$ cat src/rtl/lm70_pkg.sv
// lm70_pkg: frame layout constants and FSM state encoding shared by the LM70 reader
package lm70_pkg;
  localparam int LM70_FRAME_W = 16;
  localparam int LM70_CODE_W = 11;
  localparam int LM70_INT_W = 9;
  localparam logic [2:0] LM70_FIXED_BITS = 3'b111;
  localparam int LM70_FIXED_MSB = 4;
  localparam int LM70_FIXED_LSB = 2;
  localparam logic [1:0] ST_IDLE = 2'd0;
  localparam logic [1:0] ST_SETUP = 2'd1;
  localparam logic [1:0] ST_SHIFT = 2'd2;
  localparam logic [1:0] ST_HOLD = 2'd3;
endpackage

$ cat src/rtl/lm70_sck_gen.sv
// lm70_sck_gen: free-running half-period divider with rise/fall strobes and the sck register
module lm70_sck_gen #(
  parameter int CLK_DIV = 2
) (
  input  logic clk,
  input  logic rst_n,
  input  logic clr,
  input  logic en,
  output logic tick,
  output logic rise,
  output logic fall,
  output logic sck
);
  localparam logic [15:0] LAST = 16'(CLK_DIV - 1);
  logic [15:0] cnt;
  assign tick = cnt == LAST;
  assign rise = tick & en & ~sck;
  assign fall = tick & en & sck;
  always_ff @(posedge clk or negedge rst_n)
    if (!rst_n) begin
      cnt <= '0;
      sck <= 1'b0;
    end else begin
      cnt <= (clr | tick) ? '0 : cnt + 16'd1;
      sck <= clr ? 1'b0 : (tick & en) ? ~sck : sck;
    end
endmodule

$ cat src/rtl/lm70_spi_reader.sv
// lm70_spi_reader: LM70 3-wire SPI frame reader with temperature decode, optional poll and alarm
// Optional hysteresis alarm enabled by defining LM70_ALARM_EN; otherwise alarm is tied low.
module lm70_spi_reader
  import lm70_pkg::*;
#(
  parameter int CLK_DIV = 2,
  parameter int POLL_CYCLES = 0
) (
  input  logic                           clk,
  input  logic                           rst_n,
  input  logic                           ena,
  input  logic                           start,
  input  logic                           sio_in,
  input  logic [LM70_CODE_W-1:0]         thr_hi,
  input  logic [LM70_CODE_W-1:0]         thr_lo,
  output logic                           cs_n,
  output logic                           sck,
  output logic                           busy,
  output logic [LM70_FRAME_W-1:0]        frame,
  output logic [LM70_CODE_W-1:0]         temp_code,
  output logic [LM70_INT_W-1:0]          temp_int,
  output logic                           temp_valid,
  output logic                           frame_err,
  output logic                           alarm
);
  localparam logic [31:0] POLL_LAST = (POLL_CYCLES > 0) ? 32'(POLL_CYCLES - 1) : 32'd0;
  logic [1:0] state;
  logic [4:0] bits;
  logic [LM70_FRAME_W-1:0] sr;
  logic [31:0] poll_cnt;
  logic pend, gap_ok, tick, rise, fall, go, done, poll_tick, frame_ok;
  assign poll_tick = (POLL_CYCLES > 0) && ena && (poll_cnt == POLL_LAST);
  assign go = (state == ST_IDLE) && ena && (start || poll_tick || pend) && (gap_ok || tick);
  assign done = (state == ST_HOLD) && tick;
  assign frame_ok = sr[LM70_FIXED_MSB:LM70_FIXED_LSB] == LM70_FIXED_BITS;
  lm70_sck_gen #(.CLK_DIV(CLK_DIV)) u_sck (
    .clk  (clk),
    .rst_n(rst_n),
    .clr  (go),
    .en   (state == ST_SETUP || state == ST_SHIFT),
    .tick (tick),
    .rise (rise),
    .fall (fall),
    .sck  (sck)
  );
  always_ff @(posedge clk or negedge rst_n)
    if (!rst_n) begin
      state <= ST_IDLE;
      bits <= '0;
      sr <= '0;
      poll_cnt <= '0;
      pend <= 1'b0;
      gap_ok <= 1'b1;
      cs_n <= 1'b1;
      busy <= 1'b0;
      frame <= '0;
      temp_code <= '0;
      temp_int <= '0;
      temp_valid <= 1'b0;
      frame_err <= 1'b0;
    end else begin
      state <= go ? ST_SETUP
             : (state == ST_SETUP && rise) ? ST_SHIFT
             : (state == ST_SHIFT && fall && bits == 5'd16) ? ST_HOLD
             : done ? ST_IDLE : state;
      bits <= go ? '0 : rise ? bits + 5'd1 : bits;
      sr <= rise ? {sr[LM70_FRAME_W-2:0], sio_in} : sr;
      // poll period restarts at every frame start, whatever triggered it
      poll_cnt <= (go || poll_tick) ? '0 : ena ? poll_cnt + 32'd1 : poll_cnt;
      pend <= go ? 1'b0 : poll_tick ? 1'b1 : pend;
      gap_ok <= done ? 1'b0 : (state == ST_IDLE && tick) ? 1'b1 : gap_ok;
      cs_n <= go ? 1'b0 : done ? 1'b1 : cs_n;
      busy <= go ? 1'b1 : done ? 1'b0 : busy;
      temp_valid <= done & frame_ok;
      if (done) begin
        frame <= sr;
        frame_err <= ~frame_ok;
      end
      if (done && frame_ok) begin
        temp_code <= sr[LM70_FRAME_W-1 -: LM70_CODE_W];
        temp_int <= sr[LM70_FRAME_W-1 -: LM70_INT_W];
      end
    end
`ifdef LM70_ALARM_EN
  logic signed [LM70_CODE_W-1:0] code_new;
  assign code_new = $signed(sr[LM70_FRAME_W-1 -: LM70_CODE_W]);
  always_ff @(posedge clk or negedge rst_n)
    if (!rst_n) alarm <= 1'b0;
    else if (done && frame_ok)
      alarm <= (code_new >= $signed(thr_hi)) ? 1'b1 : (code_new <= $signed(thr_lo)) ? 1'b0 : alarm;
`else
  logic unused_thr;
  assign unused_thr = ^{thr_hi, thr_lo};
  assign alarm = 1'b0;
`endif
endmodule

$ cat config.mk
export PLATFORM = ihp-sg13g2
export DESIGN_NAME = lm70_spi_reader
export DESIGN_NICKNAME = d
export VERILOG_FILES = /design/src/rtl/lm70_pkg.sv /design/src/rtl/lm70_sck_gen.sv /design/src/rtl/lm70_spi_reader.sv
export SDC_FILE = /design/constraint.sdc
export NUM_CORES = 1
export LEC_CHECK = 0
export BUFFER_PORTS_ARGS = -buffer_cell sg13g2_buf_2
export CORE_AREA = 20 20 150 153
export CTS_BUF_LIST = sg13g2_buf_4 sg13g2_buf_8
export DETAILED_ROUTE_END_ITERATION = 6
export DIE_AREA = 0 0 170 173
export HOLD_SLACK_MARGIN = 0.05
export PLACE_DENSITY = 0.63
export SYNTH_ARGS = -nofsm -noshare
export SYNTH_HDL_FRONTEND = slang
export SYNTH_SLANG_ARGS = --single-unit
$ cat constraint.sdc
create_clock -name clk -period 1.4 [get_ports clk]
set_clock_uncertainty 0.05 [all_clocks]
set_input_delay 0.35 -clock clk [delete_from_list [all_inputs] [get_ports clk]]
set_output_delay 0.35 -clock clk [all_outputs]
set_load 0.005 [all_outputs]
$ cat ihp-sg13g2_excerpts/config.mk
# Excerpt of ihp-sg13g2/config.mk
# The design's config.mk overrides what is set with ?=.
export DONT_USE_CELLS += \
sg13g2_lgcp_1 \
sg13g2_sighold \
sg13g2_slgcp_1 \
sg13g2_dfrbp_2
export CORE_MARGIN ?= 17.5
export PLACE_DENSITY ?= 0.65
export MIN_ROUTING_LAYER    ?= Metal2
export MAX_ROUTING_LAYER    ?= Metal5
$ cat ihp-sg13g2_excerpts/tech.lef
# Excerpt of ihp-sg13g2/lef/sg13g2_tech.lef
LAYER Metal1
  TYPE ROUTING ;
  DIRECTION HORIZONTAL ;
  PITCH 0.42 ;
  WIDTH 0.16 ;
END Metal1
LAYER Metal2
  TYPE ROUTING ;
  DIRECTION VERTICAL ;
  PITCH 0.48 ;
  WIDTH 0.20 ;
END Metal2
LAYER Metal3
  TYPE ROUTING ;
  DIRECTION HORIZONTAL ;
  PITCH 0.42 ;
  WIDTH 0.20 ;
END Metal3
LAYER Metal4
  TYPE ROUTING ;
  DIRECTION VERTICAL ;
  PITCH 0.48 ;
  WIDTH 0.20 ;
END Metal4
LAYER Metal5
  TYPE ROUTING ;
  DIRECTION HORIZONTAL ;
  PITCH 0.42 ;
  WIDTH 0.20 ;
END Metal5
# Excerpt of ihp-sg13g2/lef/sg13g2_stdcell.lef
SITE CoreSite
  CLASS CORE ;
  SIZE 0.48 BY 3.78 ;
END CoreSite
$ cat ihp-sg13g2_excerpts/setRC.tcl
# Excerpt of ihp-sg13g2/setRC.tcl
# kohm/um and pF/um, for estimates until the routed wires are extracted.
set_layer_rc -layer Metal2 -resistance 2.53519E-03 -capacitance 1.69121E-04
set_layer_rc -layer Metal3 -resistance 1.54329E-03 -capacitance 1.82832E-04
set_layer_rc -layer Metal4 -resistance 6.31424E-04 -capacitance 1.66454E-04
set_layer_rc -layer Metal5 -resistance 6.84051E-04 -capacitance 8.57431E-05
set_wire_rc -signal -resistance 2.07259E-03 -capacitance 1.73072E-04
set_wire_rc -clock -resistance 2.48603E-03 -capacitance 1.44812E-04
$ cat ihp-sg13g2_excerpts/cells.lib
/* An excerpt, not the whole library; the values are those that the flow read. Cells: for some kinds
   of gate, the type with the most total area after synthesis of the first run. Some cells of the
   worst setup path after layout of the first run are included. Delay tables are given for some arcs
   of that path, cut to the rows and columns near its slews and loads. Where several tables fit an
   arc's edges, the slowest sets its delay; tables that set no delay on this path are left out.
   Further tables are examples, with their first few index points only. Other cells, attributes and
   tables are omitted. */
/* ihp-sg13g2/lib/sg13g2_stdcell_typ_1p20V_25C.lib */
library (sg13g2_stdcell_typ_1p20V_25C) {
  delay_model : table_lookup;
  capacitive_load_unit (1,pf);
  leakage_power_unit : "1pW";
  time_unit : "1ns";
  voltage_unit : "1V";
  nom_temperature : 25;
  nom_voltage : 1.2;
  operating_conditions (sg13g2_stdcell_typ_1p20V_25C) {
    process : 1;
    temperature : 25;
    voltage : 1.2;
  }
  lu_table_template (TIMING_DELAY_7x7ds1) {
    variable_1 : input_net_transition;
    variable_2 : total_output_net_capacitance;
  }
  power_lut_template (passive_POWER_7x1ds1) {
    variable_1 : input_transition_time;
  }
  cell (sg13g2_buf_8) {
    area : 23.5872;
    pin (X) {
      direction : "output";
      function : "A";
      timing () {
        related_pin : "A";
        timing_sense : positive_unate;
        timing_type : combinational;
        cell_rise (TIMING_DELAY_7x7ds1) {
          index_1 ("0.0966, 0.174");
          index_2 ("0.001, 0.1872");
          values ( \
            "0.0936785, 0.167695", \
            "0.118276, 0.194256" \
          );
        }
      }
    }
    pin (A) {
      direction : "input";
      capacitance : 0.00856578;
    }
  }
  cell (sg13g2_dfrbpq_1) {
    area : 48.9888;
    cell_leakage_power : 510.516;
    pin (Q) {
      direction : "output";
      function : "IQ";
    }
    pin (CLK) {
      direction : "input";
      capacitance : 0.00276968;
      internal_power () {
        rise_power (passive_POWER_7x1ds1) {
          index_1 ("0.0186, 0.0966, 0.174");
          values ( \
            "0.0110468, 0.0106605, 0.0106869" \
          );
        }
      }
    }
    pin (D) {
      direction : "input";
      capacitance : 0.00141962;
    }
    pin (RESET_B) {
      direction : "input";
      capacitance : 0.00508666;
    }
    ff (IQ,IQN) {
      clear : "RESET_B'";
      clocked_on : "CLK";
      next_state : "D";
    }
  }
  cell (sg13g2_dfrbpq_2) {
    area : 50.8032;
    pin (Q) {
      direction : "output";
      function : "IQ";
      timing () {
        related_pin : "CLK";
        timing_sense : non_unate;
        timing_type : rising_edge;
        cell_fall (TIMING_DELAY_7x7ds1) {
          index_1 ("0.0186, 0.0966");
          index_2 ("0.001, 0.0468");
          values ( \
            "0.166796, 0.229169", \
            "0.204373, 0.266674" \
          );
        }
      }
    }
    pin (CLK) {
      direction : "input";
      capacitance : 0.00277906;
    }
    pin (D) {
      direction : "input";
      capacitance : 0.00142328;
    }
    pin (RESET_B) {
      direction : "input";
      capacitance : 0.00513072;
    }
    ff (IQ,IQN) {
      clear : "RESET_B'";
      clocked_on : "CLK";
      next_state : "D";
    }
  }
  cell (sg13g2_mux2_1) {
    area : 18.144;
    cell_leakage_power : 246.339;
    pin (X) {
      direction : "output";
      function : "(!S*A0)+(S*A1)";
      timing () {
        related_pin : "S";
        timing_sense : negative_unate;
        timing_type : combinational;
        when : "(A0 * !A1)";
        cell_fall (TIMING_DELAY_7x7ds1) {
          index_1 ("0.0186, 0.0966, 0.174");
          index_2 ("0.001, 0.0234, 0.039");
          values ( \
            "0.138607, 0.204684, 0.240811", \
            "0.171992, 0.237997, 0.274246", \
            "0.193266, 0.259153, 0.295551" \
          );
        }
      }
    }
    pin (A0) {
      direction : "input";
      capacitance : 0.00278055;
    }
    pin (A1) {
      direction : "input";
      capacitance : 0.00288461;
    }
    pin (S) {
      direction : "input";
      capacitance : 0.00505031;
    }
  }
  cell (sg13g2_nand3_1) {
    area : 9.072;
    pin (Y) {
      direction : "output";
      function : "!(A*B*C)";
      timing () {
        related_pin : "B";
        timing_sense : negative_unate;
        timing_type : combinational;
        cell_fall (TIMING_DELAY_7x7ds1) {
          index_1 ("0.174, 0.3294");
          index_2 ("0.001, 0.0234");
          values ( \
            "0.0964369, 0.254611", \
            "0.119542, 0.308527" \
          );
        }
      }
    }
    pin (A) {
      direction : "input";
      capacitance : 0.00287977;
    }
    pin (B) {
      direction : "input";
      capacitance : 0.00300949;
    }
    pin (C) {
      direction : "input";
      capacitance : 0.00297917;
    }
  }
  cell (sg13g2_nor4_2) {
    area : 21.7728;
    pin (Y) {
      direction : "output";
      function : "!(A+B+C+D)";
      timing () {
        related_pin : "B";
        timing_sense : negative_unate;
        timing_type : combinational;
        cell_rise (TIMING_DELAY_7x7ds1) {
          index_1 ("0.0186, 0.0966, 0.174");
          index_2 ("0.001, 0.0468");
          values ( \
            "0.106402, 0.381209", \
            "0.131772, 0.407908", \
            "0.148284, 0.429142" \
          );
        }
      }
    }
    pin (A) {
      direction : "input";
      capacitance : 0.00575888;
    }
    pin (B) {
      direction : "input";
      capacitance : 0.00571716;
    }
    pin (C) {
      direction : "input";
      capacitance : 0.00567206;
    }
    pin (D) {
      direction : "input";
      capacitance : 0.00553397;
    }
  }
  cell (sg13g2_xnor2_1) {
    area : 14.5152;
    cell_leakage_power : 194.767;
    pin (Y) {
      direction : "output";
      function : "!(A^B)";
    }
    pin (A) {
      direction : "input";
      capacitance : 0.00562179;
    }
    pin (B) {
      direction : "input";
      capacitance : 0.00508831;
    }
  }
}
The excerpt's cells in the synthesized netlist of the first run
- cells by type (cell type ; count ; total area (µm²)):
    dfrbpq_1 ; 72 ; 3527.2
    mux2_1 ; 43 ; 780.2
    xnor2_1 ; 10 ; 145.2
    nor4_2 ; 5 ; 108.9
    nand3_1 ; 11 ; 99.8
    buf_8 ; 3 ; 70.8
    other types (20) ; 105 ; 1088.6
    all cells ; 249 ; 5820.6

Cell delays on the worst setup path of the routed design of the first run
With extracted wires. A load is pins plus wire; the timer also models wire resistance, so a delay can differ from the table's value at that load.
- path type: register to register
- clock arrival at the launching flip-flop: 0.3291 ns
- arc by arc (cell type ; timing arc ; transitions ; wire delay to the input (ns) ; input slew (ns) ; fanout ; output load (pF) ; arc delay (ns)):
    dfrbpq_2 ; CLK->Q ; rise->fall ; 0.0000 ; 0.0322 ; 2 ; 0.0091 ; 0.1844
    nor4_2 ; A->Y ; fall->rise ; 0.0001 ; 0.0280 ; 2 ; 0.0143 ; 0.1940
    nand3_1 ; B->Y ; rise->fall ; 0.0003 ; 0.1753 ; 1 ; 0.0033 ; 0.1132
    buf_2 ; A->X ; fall->fall ; 0.0000 ; 0.0704 ; 5 ; 0.0297 ; 0.1240
    nor4_2 ; B->Y ; fall->rise ; 0.0005 ; 0.0582 ; 1 ; 0.0105 ; 0.1763
    buf_8 ; A->X ; rise->rise ; 0.0001 ; 0.1522 ; 8 ; 0.0543 ; 0.1325
    buf_1 ; A->X ; rise->rise ; 0.0007 ; 0.0438 ; 1 ; 0.0060 ; 0.0750
    mux2_1 ; S->X ; rise->fall ; 0.0001 ; 0.0341 ; 1 ; 0.0058 ; 0.1594
- arrival: 1.4896 ns
- required time: 1.5605 ns
- path slack: 0.0709 ns

==> results of run 1 <==
## power groups by stage
stage	clock network, mW	registers, mW	logic, mW
finish	1.42	2.77	0.0494
global route	1.54	2.77	0.0558
CTS	1.46	2.77	0.0508
detailed placement	0	2.80	0.0503
global placement	0	2.80	0.0492
floorplan	0	2.79	0.00964
## sequential cells by signal, summed over array words and instances, names as in the netlist
register,flops
state,2
sr,16
u_sck.cnt,16
u_sck.sck,1
busy,1
frame,16
temp_valid,1
bits,5
temp_int,9
cs_n,1
temp_code,2
frame_err,1
gap_ok,1
## cell families after synthesis
| logic type | count (synthesis) | synth area share |
|---|---|---|
| flops | 72 | 0.606 |
| simple gates | 72 | 0.123 |
| mux | 43 | 0.134 |
| buf+inv | 26 | 0.0605 |
| xor+xnor | 20 | 0.0499 |
| compound gates | 15 | 0.0256 |
| other cells | 1 | 0.00125 |
## placed cells by master, fill, tap and decap left out
cell type / n
a21o_1: 2
a21oi_1: 5
a21oi_2: 1
buf_1: 28
buf_16: 1
buf_2: 54
buf_4: 4
buf_8: 21
dfrbpq_1: 69
dfrbpq_2: 3
inv_1: 16
mux2_1: 43
nand2_1: 9
nand2_2: 1
nand2b_1: 1
nand3_1: 11
nand3b_1: 1
nand4_1: 5
nor2_1: 14
nor2_2: 10
nor2b_1: 4
nor3_1: 1
nor3_2: 1
nor4_1: 6
nor4_2: 5
o21ai_1: 7
or2_1: 3
tielo: 1
xnor2_1: 10
xor2_1: 10
## repair_timing
item	4_1_cts	5_1_grt
setup buffers	0	8
gates resized for setup	0	13
endpoints found under the setup margin	0	48
## per-stage QoR
| step | util | power [mW] | area [um2] | cells |
|---|---|---|---|---|
| floorplan | - | 2.80 | 5820 | 249 |
| global placement | 0.378 | 2.84 | 6300 | 314 |
| detailed placement | 0.378 | 2.85 | 6300 | 314 |
| CTS | 0.405 | 4.28 | 6740 | 339 |
| global route | 0.412 | 4.36 | 6860 | 347 |
| finish | 0.412 | 4.24 | 6860 | 347 |
## routing by layer
metal,wire (um),track usage,share of wire,up-vias
Metal2,4810,0.104,0.55,894
Metal5,0,0,0,-
Metal3,3900,0.0676,0.45,15
Metal4,39,0,0.0045,0
Metal1,-,-,-,1097
## area by class of cell
type	count	area share
timing repair buffer	91	0.131
sequential	72	0.515
multi-input combinational	150	0.283
tie	1	0.00106
clock buffer	17	0.0571
clock inverter	8	0.00634
inverter	8	0.00634
## cell usage after synthesis (all sizes together) (2+ instances only)
master / number / area [um2]
a21o: 2 / 25.4
xnor2: 10 / 145
inv: 8 / 43.5
xor2: 10 / 145
nor3: 2 / 18.1
mux2: 43 / 780
a21oi: 6 / 59.9
nand4: 5 / 54.4
nor2: 24 / 210
buf: 18 / 308
dfrbpq: 72 / 3530
nand3: 11 / 99.8
nor2b: 4 / 36.3
o21ai: 7 / 63.5
nor4: 11 / 174
nand2: 10 / 72.6
or2: 3 / 27.2
## final timing paths
kind,to
worst min register to register,frame[7]
min in group asynchronous,u_sck.cnt[12]
worst max register to register,sr[11]
worst min-delay path,sr[0]
worst max-delay path,sr[11]
max in group asynchronous,frame[0]
==> results.yml, run 1 <==
outcome:
  result_of_the_run: "complete, but fails checks"
  violations_in_the_final_reports: "fanout limit"
critical_path:
  timing.critical_path.arrival_ns: 1.49
  cpPeakStageDelay_ns: 0.19
  worstPathMaxFanout: 8
  critical_path.top_delay_family: "simple AND/OR/NAND/NOR gates"
  critical_path.startpoint_type: "register"
  crit_path_cell_trace: "nor4_2 > nand3_1 > buf_2 > nor4_2 > buf_8 > buf_1 > mux2_1"
  critical-path-top-cell-by-count: "nor4_2"
  setup.reg_to_reg.worst_slack_ns: 0.07
  worst-r2r-cell-count: 7
  cp.required_ns: 1.56
  slowest_stage: "nor4_2"
  setup.worst_path.end_class: "register"
  path_class: "reg -> reg"
  setup.worst_path.start: "u_sck.cnt[13]"
  buffer_and_inverter_count_on_the_worst_path: 3
  worst_r2r_startpoint: "u_sck.cnt[13]"
  cp.depth: 7
floorplanning:
  ios: 69
  die_h_um: 173
  core_area_mm2: 0.0167
  die_area_mm2: 0.0294
  core.rowCount: 34
  tap_cells: 0
  die_x_um: 170
  floorplan.initialDensity: 0.349
finish:
  num_antenna_cells: 0
  filler_cell_count: 986
  multiInputGateArea_mm2: 0.00195
  final_net_count: 368
  area_growth_pct: 17.9
  area.sequential_mm2: 0.00353
  drive_gt1_frac: 0.291
sta:
  layout_worst_path_cycle_share: 0.949
  rsz0062_at_grt: "true"
  fin_crit_ns: 1.33
  finalSetupViolations: 0
  hold_viol: 0
  fmax_ghz: 0.752
  tightestPinTransition_ns: 0.275
  timing.setup.tns_ns: 0
  final_max_slew_viol_count: 0
  hold_ws_ns: 0.167
  fanout_violations: 1
  fin_ws_ns: 0.0709
  worst_slew_margin_rel: 0.890
place:
  globalplace.congestion: 0.482
  dp.final_hpwl_mm: 6.42
  port_buffers: 45
  preCtsSetupSlack_ns: 0.0441
pwr:
  cellLeakagePower_nw: 657
  p_int_mw: 3.65
  power.switching_fraction: 0.139
  switchingPower_mw: 0.589
  combinational_share_of_power: 0.012
  share_clk_of_total_power: 0.336
  pwr-share-seq: 0.653
  power.ir.vdd_worst_mv: 3.91
  cellPowerDensity_mw_per_mm2: 618
global_routing:
  antenna_found_initial: 0
  grt_util_all_layers: 0.0420
  maximum_number_of_pins_on_one_net_before_global_route_repair: 17
  global_route_wire_length_before_repair_mm: 13.8
  first_global_vias: 2132
  grt_overflow_total: 0
synthesis:
  synthCells: 249
  synth-warning-count: 1
  netlist_area_mm2: 0.00582
  synth_nets: 276
  yosys_register_bits: 72
  ys.flop_type: "dfrbpq_1"
  avgSynthCellArea_um2: 23.4
  yosysSeqAreaShare: 0.606
  yosys.cell_types.count: 26
clock_network:
  cts-buffers-inserted: 17
  clk_latency_ns: 0.33
  ctsRootBufferMaster: "buf_4"
  cts_hold_repair.buffers: 0
  cts-htree-levels: 4
  tritoncts: "done"
  cts_sinks: 72
  clk_pin_slew_worst_paths_ns: 0.03
  max-clock-path-buffers: 2
hold_path:
  hold_path_class: "in -> reg"
  worstHoldStart: "sio_in"
  worst_hold_path.num_cells: 2
detailed_routing:
  drt_iter0_markers: 53
  drt_drc_violations_left: 0
  drt_wl_total_mm: 8.75
  detail_route.first_pass.iterations: 4
  viasPerCell: 5.78
  drt.antenna.violating_nets: 0
  route.vias.total: 2006
  wl_per_cell_um: 25.2
run:
  max_cap_violations: 0
No activity file was read; power rests on OpenSTA's default activity.
==> run 2: changes to the inputs <==
ABC_AREA = 1   (was default)
CORE_AREA = 20 20 149 152   (was 20 20 150 153)
DIE_AREA = 0 0 169 172   (was 0 0 170 173)
==> run 2 against run 1 <==
  * Highest routed layer is now Metal5
  * Largest cell class unchanged
  * The run still ends with fanout limit unresolved
  * Global-route usage grew 0.66 points
  * Cell count grew 36%
  * Via count grew 32%
==> results.yml, run 2 <==
clock_network:
  clk_pin_slew_worst_paths_ns: 0.03
  max-clock-path-buffers: 2
  cts-buffers-inserted: 17
  cts_sinks: 72
  ctsRootBufferMaster: "buf_4"
  cts-htree-levels: 4
  clk_latency_ns: 0.33
  tritoncts: "done"
global_routing:
  first_global_vias: 2728
  global_route_wire_length_before_repair_mm: 16.2
  grt_util_all_layers: 0.0486
  maximum_number_of_pins_on_one_net_before_global_route_repair: 17
  antenna_found_initial: 0
  grt_overflow_total: 0
sta:
  hold_ws_ns: 0.147
  rsz0062_at_grt: "true"
  final_max_slew_viol_count: 0
  fin_crit_ns: 1.35
  worst_slew_margin_rel: 0.917
  fanout_violations: 1
  fmax_ghz: 0.743
  hold_viol: 0
  layout_worst_path_cycle_share: 0.961
  finalSetupViolations: 0
  tightestPinTransition_ns: 0.207
synthesis:
  synth_comb_area_leader: "simple AND/OR/NAND/NOR gates"
  muxShareOfSynthArea: 0
  yosysMostFrequentCell: "dfrbpq_1"
  synth_commonest_cells: "dfrbpq_1 (72), nand2_1 (63), inv_1 (51)"
  yosys.cell_types.count: 22
  netlist_area_mm2: 0.00571
  yosysSeqAreaShare: 0.618
  yosys-top-cells-area: "dfrbpq_1 (62%), nand2_1 (8.0%), o21ai_1 (7.8%), inv_1 (4.9%), nor2_1 (4.2%)"
  avgSynthCellArea_um2: 16.4
  largest_area_contributor_in_the_synthesized_netlist: "dfrbpq_1"
  synth_nets: 375
  yosys_register_bits: 72
  synth-warning-count: 1
  post_synth_and_or_nand_nor_area_fraction: 0.216
  area_share_of_the_largest_cell_type_after_synthesis: 0.618
  synth-compound-area-share: 0.0865
  yosys.area_share.xor_xnor: 0.00254
  ys.flop_type: "dfrbpq_1"
  synthCells: 348
detailed_routing:
  metal2Wirelength_mm: 5.35
  detail_route.first_pass.iterations: 4
  drt.antenna.violating_nets: 0
  drt_wl_total_mm: 9.92
  wl_per_cell_um: 21.0
  detailroute.wirelength.metal3_mm: 4.34
  viasPerCell: 5.61
  drt_drc_violations_left: 0
  route.vias.total: 2647
  drt_iter0_markers: 104
  metal4RoutedLength_um: 217
place:
  dp.final_hpwl_mm: 7.34
  port_buffers: 45
  globalplace.congestion: 0.509
finish:
  area_growth_pct: 27.0
  drive_gt1_frac: 0.275
  leading_cell_type_in_the_layout_fill_and_taps_excluded: "dfrbpq_1"
  biggestRegsByFlops: "frame x16, sr x16, u_sck.cnt x16"
  most_frequent_cells_in_the_layout: "dfrbpq_1 (66), nand2_1 (57), buf_2 (57), inv_1 (55), o21ai_1 (49)"
  final_net_count: 493
  num_antenna_cells: 0
  filler_cell_count: 1006
critical_path:
  path_class: "reg -> reg"
  crit_path_end: "temp_int[8]"
  setup.worst_path.end_class: "register"
  critical_path.startpoint_type: "register"
  worst_r2r_startpoint: "u_sck.cnt[4]"
  cp.required_ns: 1.55
  setup.worst_path.start: "u_sck.cnt[4]"
  critical_path.reg2reg.endpoint: "temp_int[8]"
  worstPathMaxFanout: 4
  setup.reg_to_reg.worst_slack_ns: 0.05
  timing.critical_path.arrival_ns: 1.50
  worst-r2r-cell-count: 9
outcome:
  result_of_the_run: "complete, but fails checks"
  violations_in_the_final_reports: "fanout limit"
floorplanning:
  core.rowCount: 34
  die_x_um: 169
  ios: 69
  core_area_mm2: 0.0165
  die_h_um: 172
  die_area_mm2: 0.0291
  tap_cells: 0
  floorplan.initialDensity: 0.345
pwr:
  cellPowerDensity_mw_per_mm2: 579
  total_power_mw: 4.20
  power.ir.vdd_worst_mv: 5.90
  cellLeakagePower_nw: 620
run:
  max_cap_violations: 0
hold_path:
  hold_path_class: "in -> reg"
-- run 2: cell types whose count changed in the layout (fill, tap and decap cells not counted), sizes merged, moves of 9 or more --
cell,before,now
inv,16,61
buf,108,135
xnor2,10,1
o21ai,7,49
nor2,24,33
nand2,10,66
xor2,10,0
nor3,2,18
mux2,43,0
-- run 2: worst min path at each step --
stage,end,depth (start not counted),startpoint,slack [ns]
floorplan,bits[2],2,bits[2],0.21
global placement,bits[2],2,bits[2],0.23
detailed placement,bits[2],2,bits[2],0.23
CTS,sr[0],3,sio_in,0.14
global route,sr[0],3,sio_in,0.14
finish,sr[0],3,sio_in,0.15
-- run 2: through the flow --
step                area, um2  setup TNS [ns]   util  std cells  setup WS (ns)
floorplan                5710               0      -        348         0.0208
global placement         6480               0  0.392        428         0.0362
detailed placement       6480        -0.00984  0.392        428       -0.00572
CTS                      7000         -0.0112  0.423        464       -0.00606
global route             7250          -0.950  0.438        472        -0.0726
finish                   7250               0  0.438        472         0.0543
-- run 2: kinds of logic after synthesis --
kind of cell,after synthesis
AND/OR/NAND/NOR,148
buffers and inverters,72
XOR/XNOR,1
other,1
flip-flops,72
AO/OA/AOI/OAI,54
-- run 2: layer usage --
metal | global-route usage | share of wire | up-vias
Metal5 | 0 | 0.00050 | -
Metal1 | - | - | 1425
Metal3 | 0.0770 | 0.44 | 39
Metal2 | 0.123 | 0.54 | 1181
Metal4 | 0 | 0.022 | 2
-- run 2: worst max-delay path, cell delays in order (launching register included) --
cell	delay, ns
dfrbpq_1	0.20
inv_1	0.05
nand4_1	0.13
nor4_2	0.15
nand2_2	0.13
nor2_2	0.11
nand4_1	0.11
buf_4	0.12
buf_8	0.08
o21ai_1	0.09
-- run 2: power breakdown --
group	internal [mW]	total, mW	switching [mW]
clock network	0.877	1.42	0.546
registers	2.73	2.73	0
logic	0.0117	0.0414	0.0296
total	3.62	4.20	0.575
-- run 2: cell type report --
cell class,count,area [um2],share of cell area
tie,1,7.26,0.00100
clock buffer,17,392,0.0541
sequential,72,3540,0.488
multi-input combinational,203,1870,0.258
inverter,53,307,0.0423
timing repair buffer,118,1090,0.150
clock inverter,8,43.5,0.00601
-- run 2: timing repair --
action                     4_1_cts  5_1_grt
hold buffers                     0        0
pin swaps                        4       17
setup endpoints to repair        8       61
setup buffers                   11       15
gates resized for setup          4       41
==> run 3: changes to the inputs <==
BUFFER_PORTS_ARGS = -buffer_cell sg13g2_buf_1   (was -buffer_cell sg13g2_buf_2)
==> run 3 against run 2 <==
  * The flow still finishes with violations (fanout limit)
  * Maximum frequency increased by 0.18%
  * Clock-buffer cell count stayed put
  * Clock power about the same
  * Utilization decreased by 1.0 points
  * Worst hold slack got worse by 0.019 ns
  * Worst setup slack improved by 0.0024 ns
  * Largest power group unchanged
  * Highest routed layer is now Metal4
==> results.yml, run 3 (synthesis gave the netlist of run 2 again) <==
sta:
  hold_ws_ns: 0.129
  fmax_ghz: 0.744
  fanout_violations: 1
  layout_worst_path_cycle_share: 0.960
  worst_slew_margin_rel: 0.904
  rsz0062_at_grt: "true"
  final_max_slew_viol_count: 0
  fin_crit_ns: 1.34
  hold_viol: 0
  finalSetupViolations: 0
  tightestPinTransition_ns: 0.241
  timing.setup.tns_ns: 0
  fin_ws_ns: 0.0567
finish:
  most_frequent_cells_in_the_layout: "buf_1 (82), dfrbpq_1 (64), nand2_1 (58), inv_1 (56), o21ai_1 (49)"
  num_antenna_cells: 0
  drive_gt1_frac: 0.176
  area_growth_pct: 23.9
  design_area_mm2: 0.00707
  leading_cell_type_in_the_layout_fill_and_taps_excluded: "buf_1"
  biggestRegsByFlops: "frame x16, sr x16, u_sck.cnt x16"
  final_net_count: 481
detailed_routing:
  detail_route.first_pass.iterations: 4
  drt_iter0_markers: 93
  wl_per_cell_um: 22.0
  viasPerCell: 5.61
  drt_drc_violations_left: 0
  drt.antenna.violating_nets: 0
  route.vias.total: 2580
  drt_wl_total_mm: 10.1
critical_path:
  worstPathMaxFanout: 4
  critical_path.startpoint_type: "register"
  path_class: "reg -> reg"
  timing.critical_path.arrival_ns: 1.51
  cp.required_ns: 1.57
  setup.worst_path.end_class: "register"
pwr:
  cellPowerDensity_mw_per_mm2: 593
  power.ir.vdd_worst_mv: 6.10
  total_power_mw: 4.20
  cellLeakagePower_nw: 627
global_routing:
  grt_util_all_layers: 0.0483
  antenna_found_initial: 0
  first_global_vias: 2644
  grt_overflow_total: 0
  maximum_number_of_pins_on_one_net_before_global_route_repair: 17
  global_route_wire_length_before_repair_mm: 15.8
floorplanning:
  die_x_um: 169
  core.rowCount: 34
  ios: 69
  floorplan.initialDensity: 0.345
  core_area_mm2: 0.0165
  die_area_mm2: 0.0291
  die_h_um: 172
  tap_cells: 0
clock_network:
  max-clock-path-buffers: 2
  cts-buffers-inserted: 17
  tritoncts: "done"
  clk_pin_slew_worst_paths_ns: 0.03
  cts-htree-levels: 4
  cts_hold_repair.buffers: 0
  clk_latency_ns: 0.33
  cts_sinks: 72
  ctsRootBufferMaster: "buf_4"
place:
  globalplace.congestion: 0.512
  preCtsSetupSlack_ns: -0.0664
  dpl_cell_area_mm2: 0.00639
  dp.final_hpwl_mm: 7.60
  port_buffers: 45
outcome:
  result_of_the_run: "complete, but fails checks"
  violations_in_the_final_reports: "fanout limit"
run:
  max_cap_violations: 0
hold_path:
  hold_path_class: "in -> reg"
## run 3: cell types whose count changed in the layout (fill, tap and decap cells not counted), moves of 2 or more
cell,before,now
buf_2,57,10
buf_1,48,82
dfrbpq_1,66,64
dfrbpq_2,6,8
nor2_1,24,26
nor2_2,9,7
nor3_1,14,12
nor3_2,4,6
## run 3: worst paths after layout
kind | from | slack [ns] | cells after the start | endpoint
min in group asynchronous | rst_n | 0.36 | 2 | temp_code[0]
max | u_sck.cnt[0] | 0.06 | 9 | u_sck.cnt[15]
max reg2reg | u_sck.cnt[0] | 0.06 | 9 | u_sck.cnt[15]
min | sio_in | 0.13 | 3 | sr[0]
min reg2reg | frame[7] | 0.24 | 2 | frame[7]
max in group asynchronous | rst_n | 0.56 | 4 | u_sck.cnt[5]
## run 3: critical path: stages (launching register included)
cell and delay [ns]:
dfrbpq_2 0.20, nand2_2 0.07, nor3_2 0.09, nand4_1 0.17, nor3_2 0.11, nand4_1 0.16, nor3_2 0.17, nand2_2 0.09
nand2_2 0.04, nor2b_2 0.09
## run 3: area by class of cell
class / count / area (um2)
repair buffers: 106 / 934
clock inverters: 8 / 43.5
tie cells: 1 / 7.26
inverters: 53 / 301
fillers: 1015 / 9460
multi-input cells: 203 / 1850
flip-flops and latches: 72 / 3540
clock buffers: 17 / 392
## run 3: routing by layer
layer / vias to the layer above / part of all wire / routed length (um) / GRT usage
Metal1: 1390 / - / - / -
Metal2: 1182 / 0.56 / 5670 / 0.120
Metal3: 8 / 0.44 / 4410 / 0.0781
Metal4: 0 / 0.0026 / 26 / 0
Metal5: - / 0 / 0 / 0
## run 3: repair_timing
action,in CTS,in global routing
setup buffers,0,9
pin swaps,3,15
setup endpoints to repair,25,55
gates resized for setup,7,33
## run 3: metrics by stage
step | utilization | instances
final | 0.428 | 460
after detailed placement | 0.387 | 426
after CTS | 0.416 | 451
after global placement | 0.386 | 425
after global routing | 0.428 | 460
after floorplan | - | 348
## run 3: power breakdown
group,switching [mW],internal [mW]
clock network,0.547,0.877
logic,0.0302,0.0110
registers,0,2.73
total,0.578,3.62
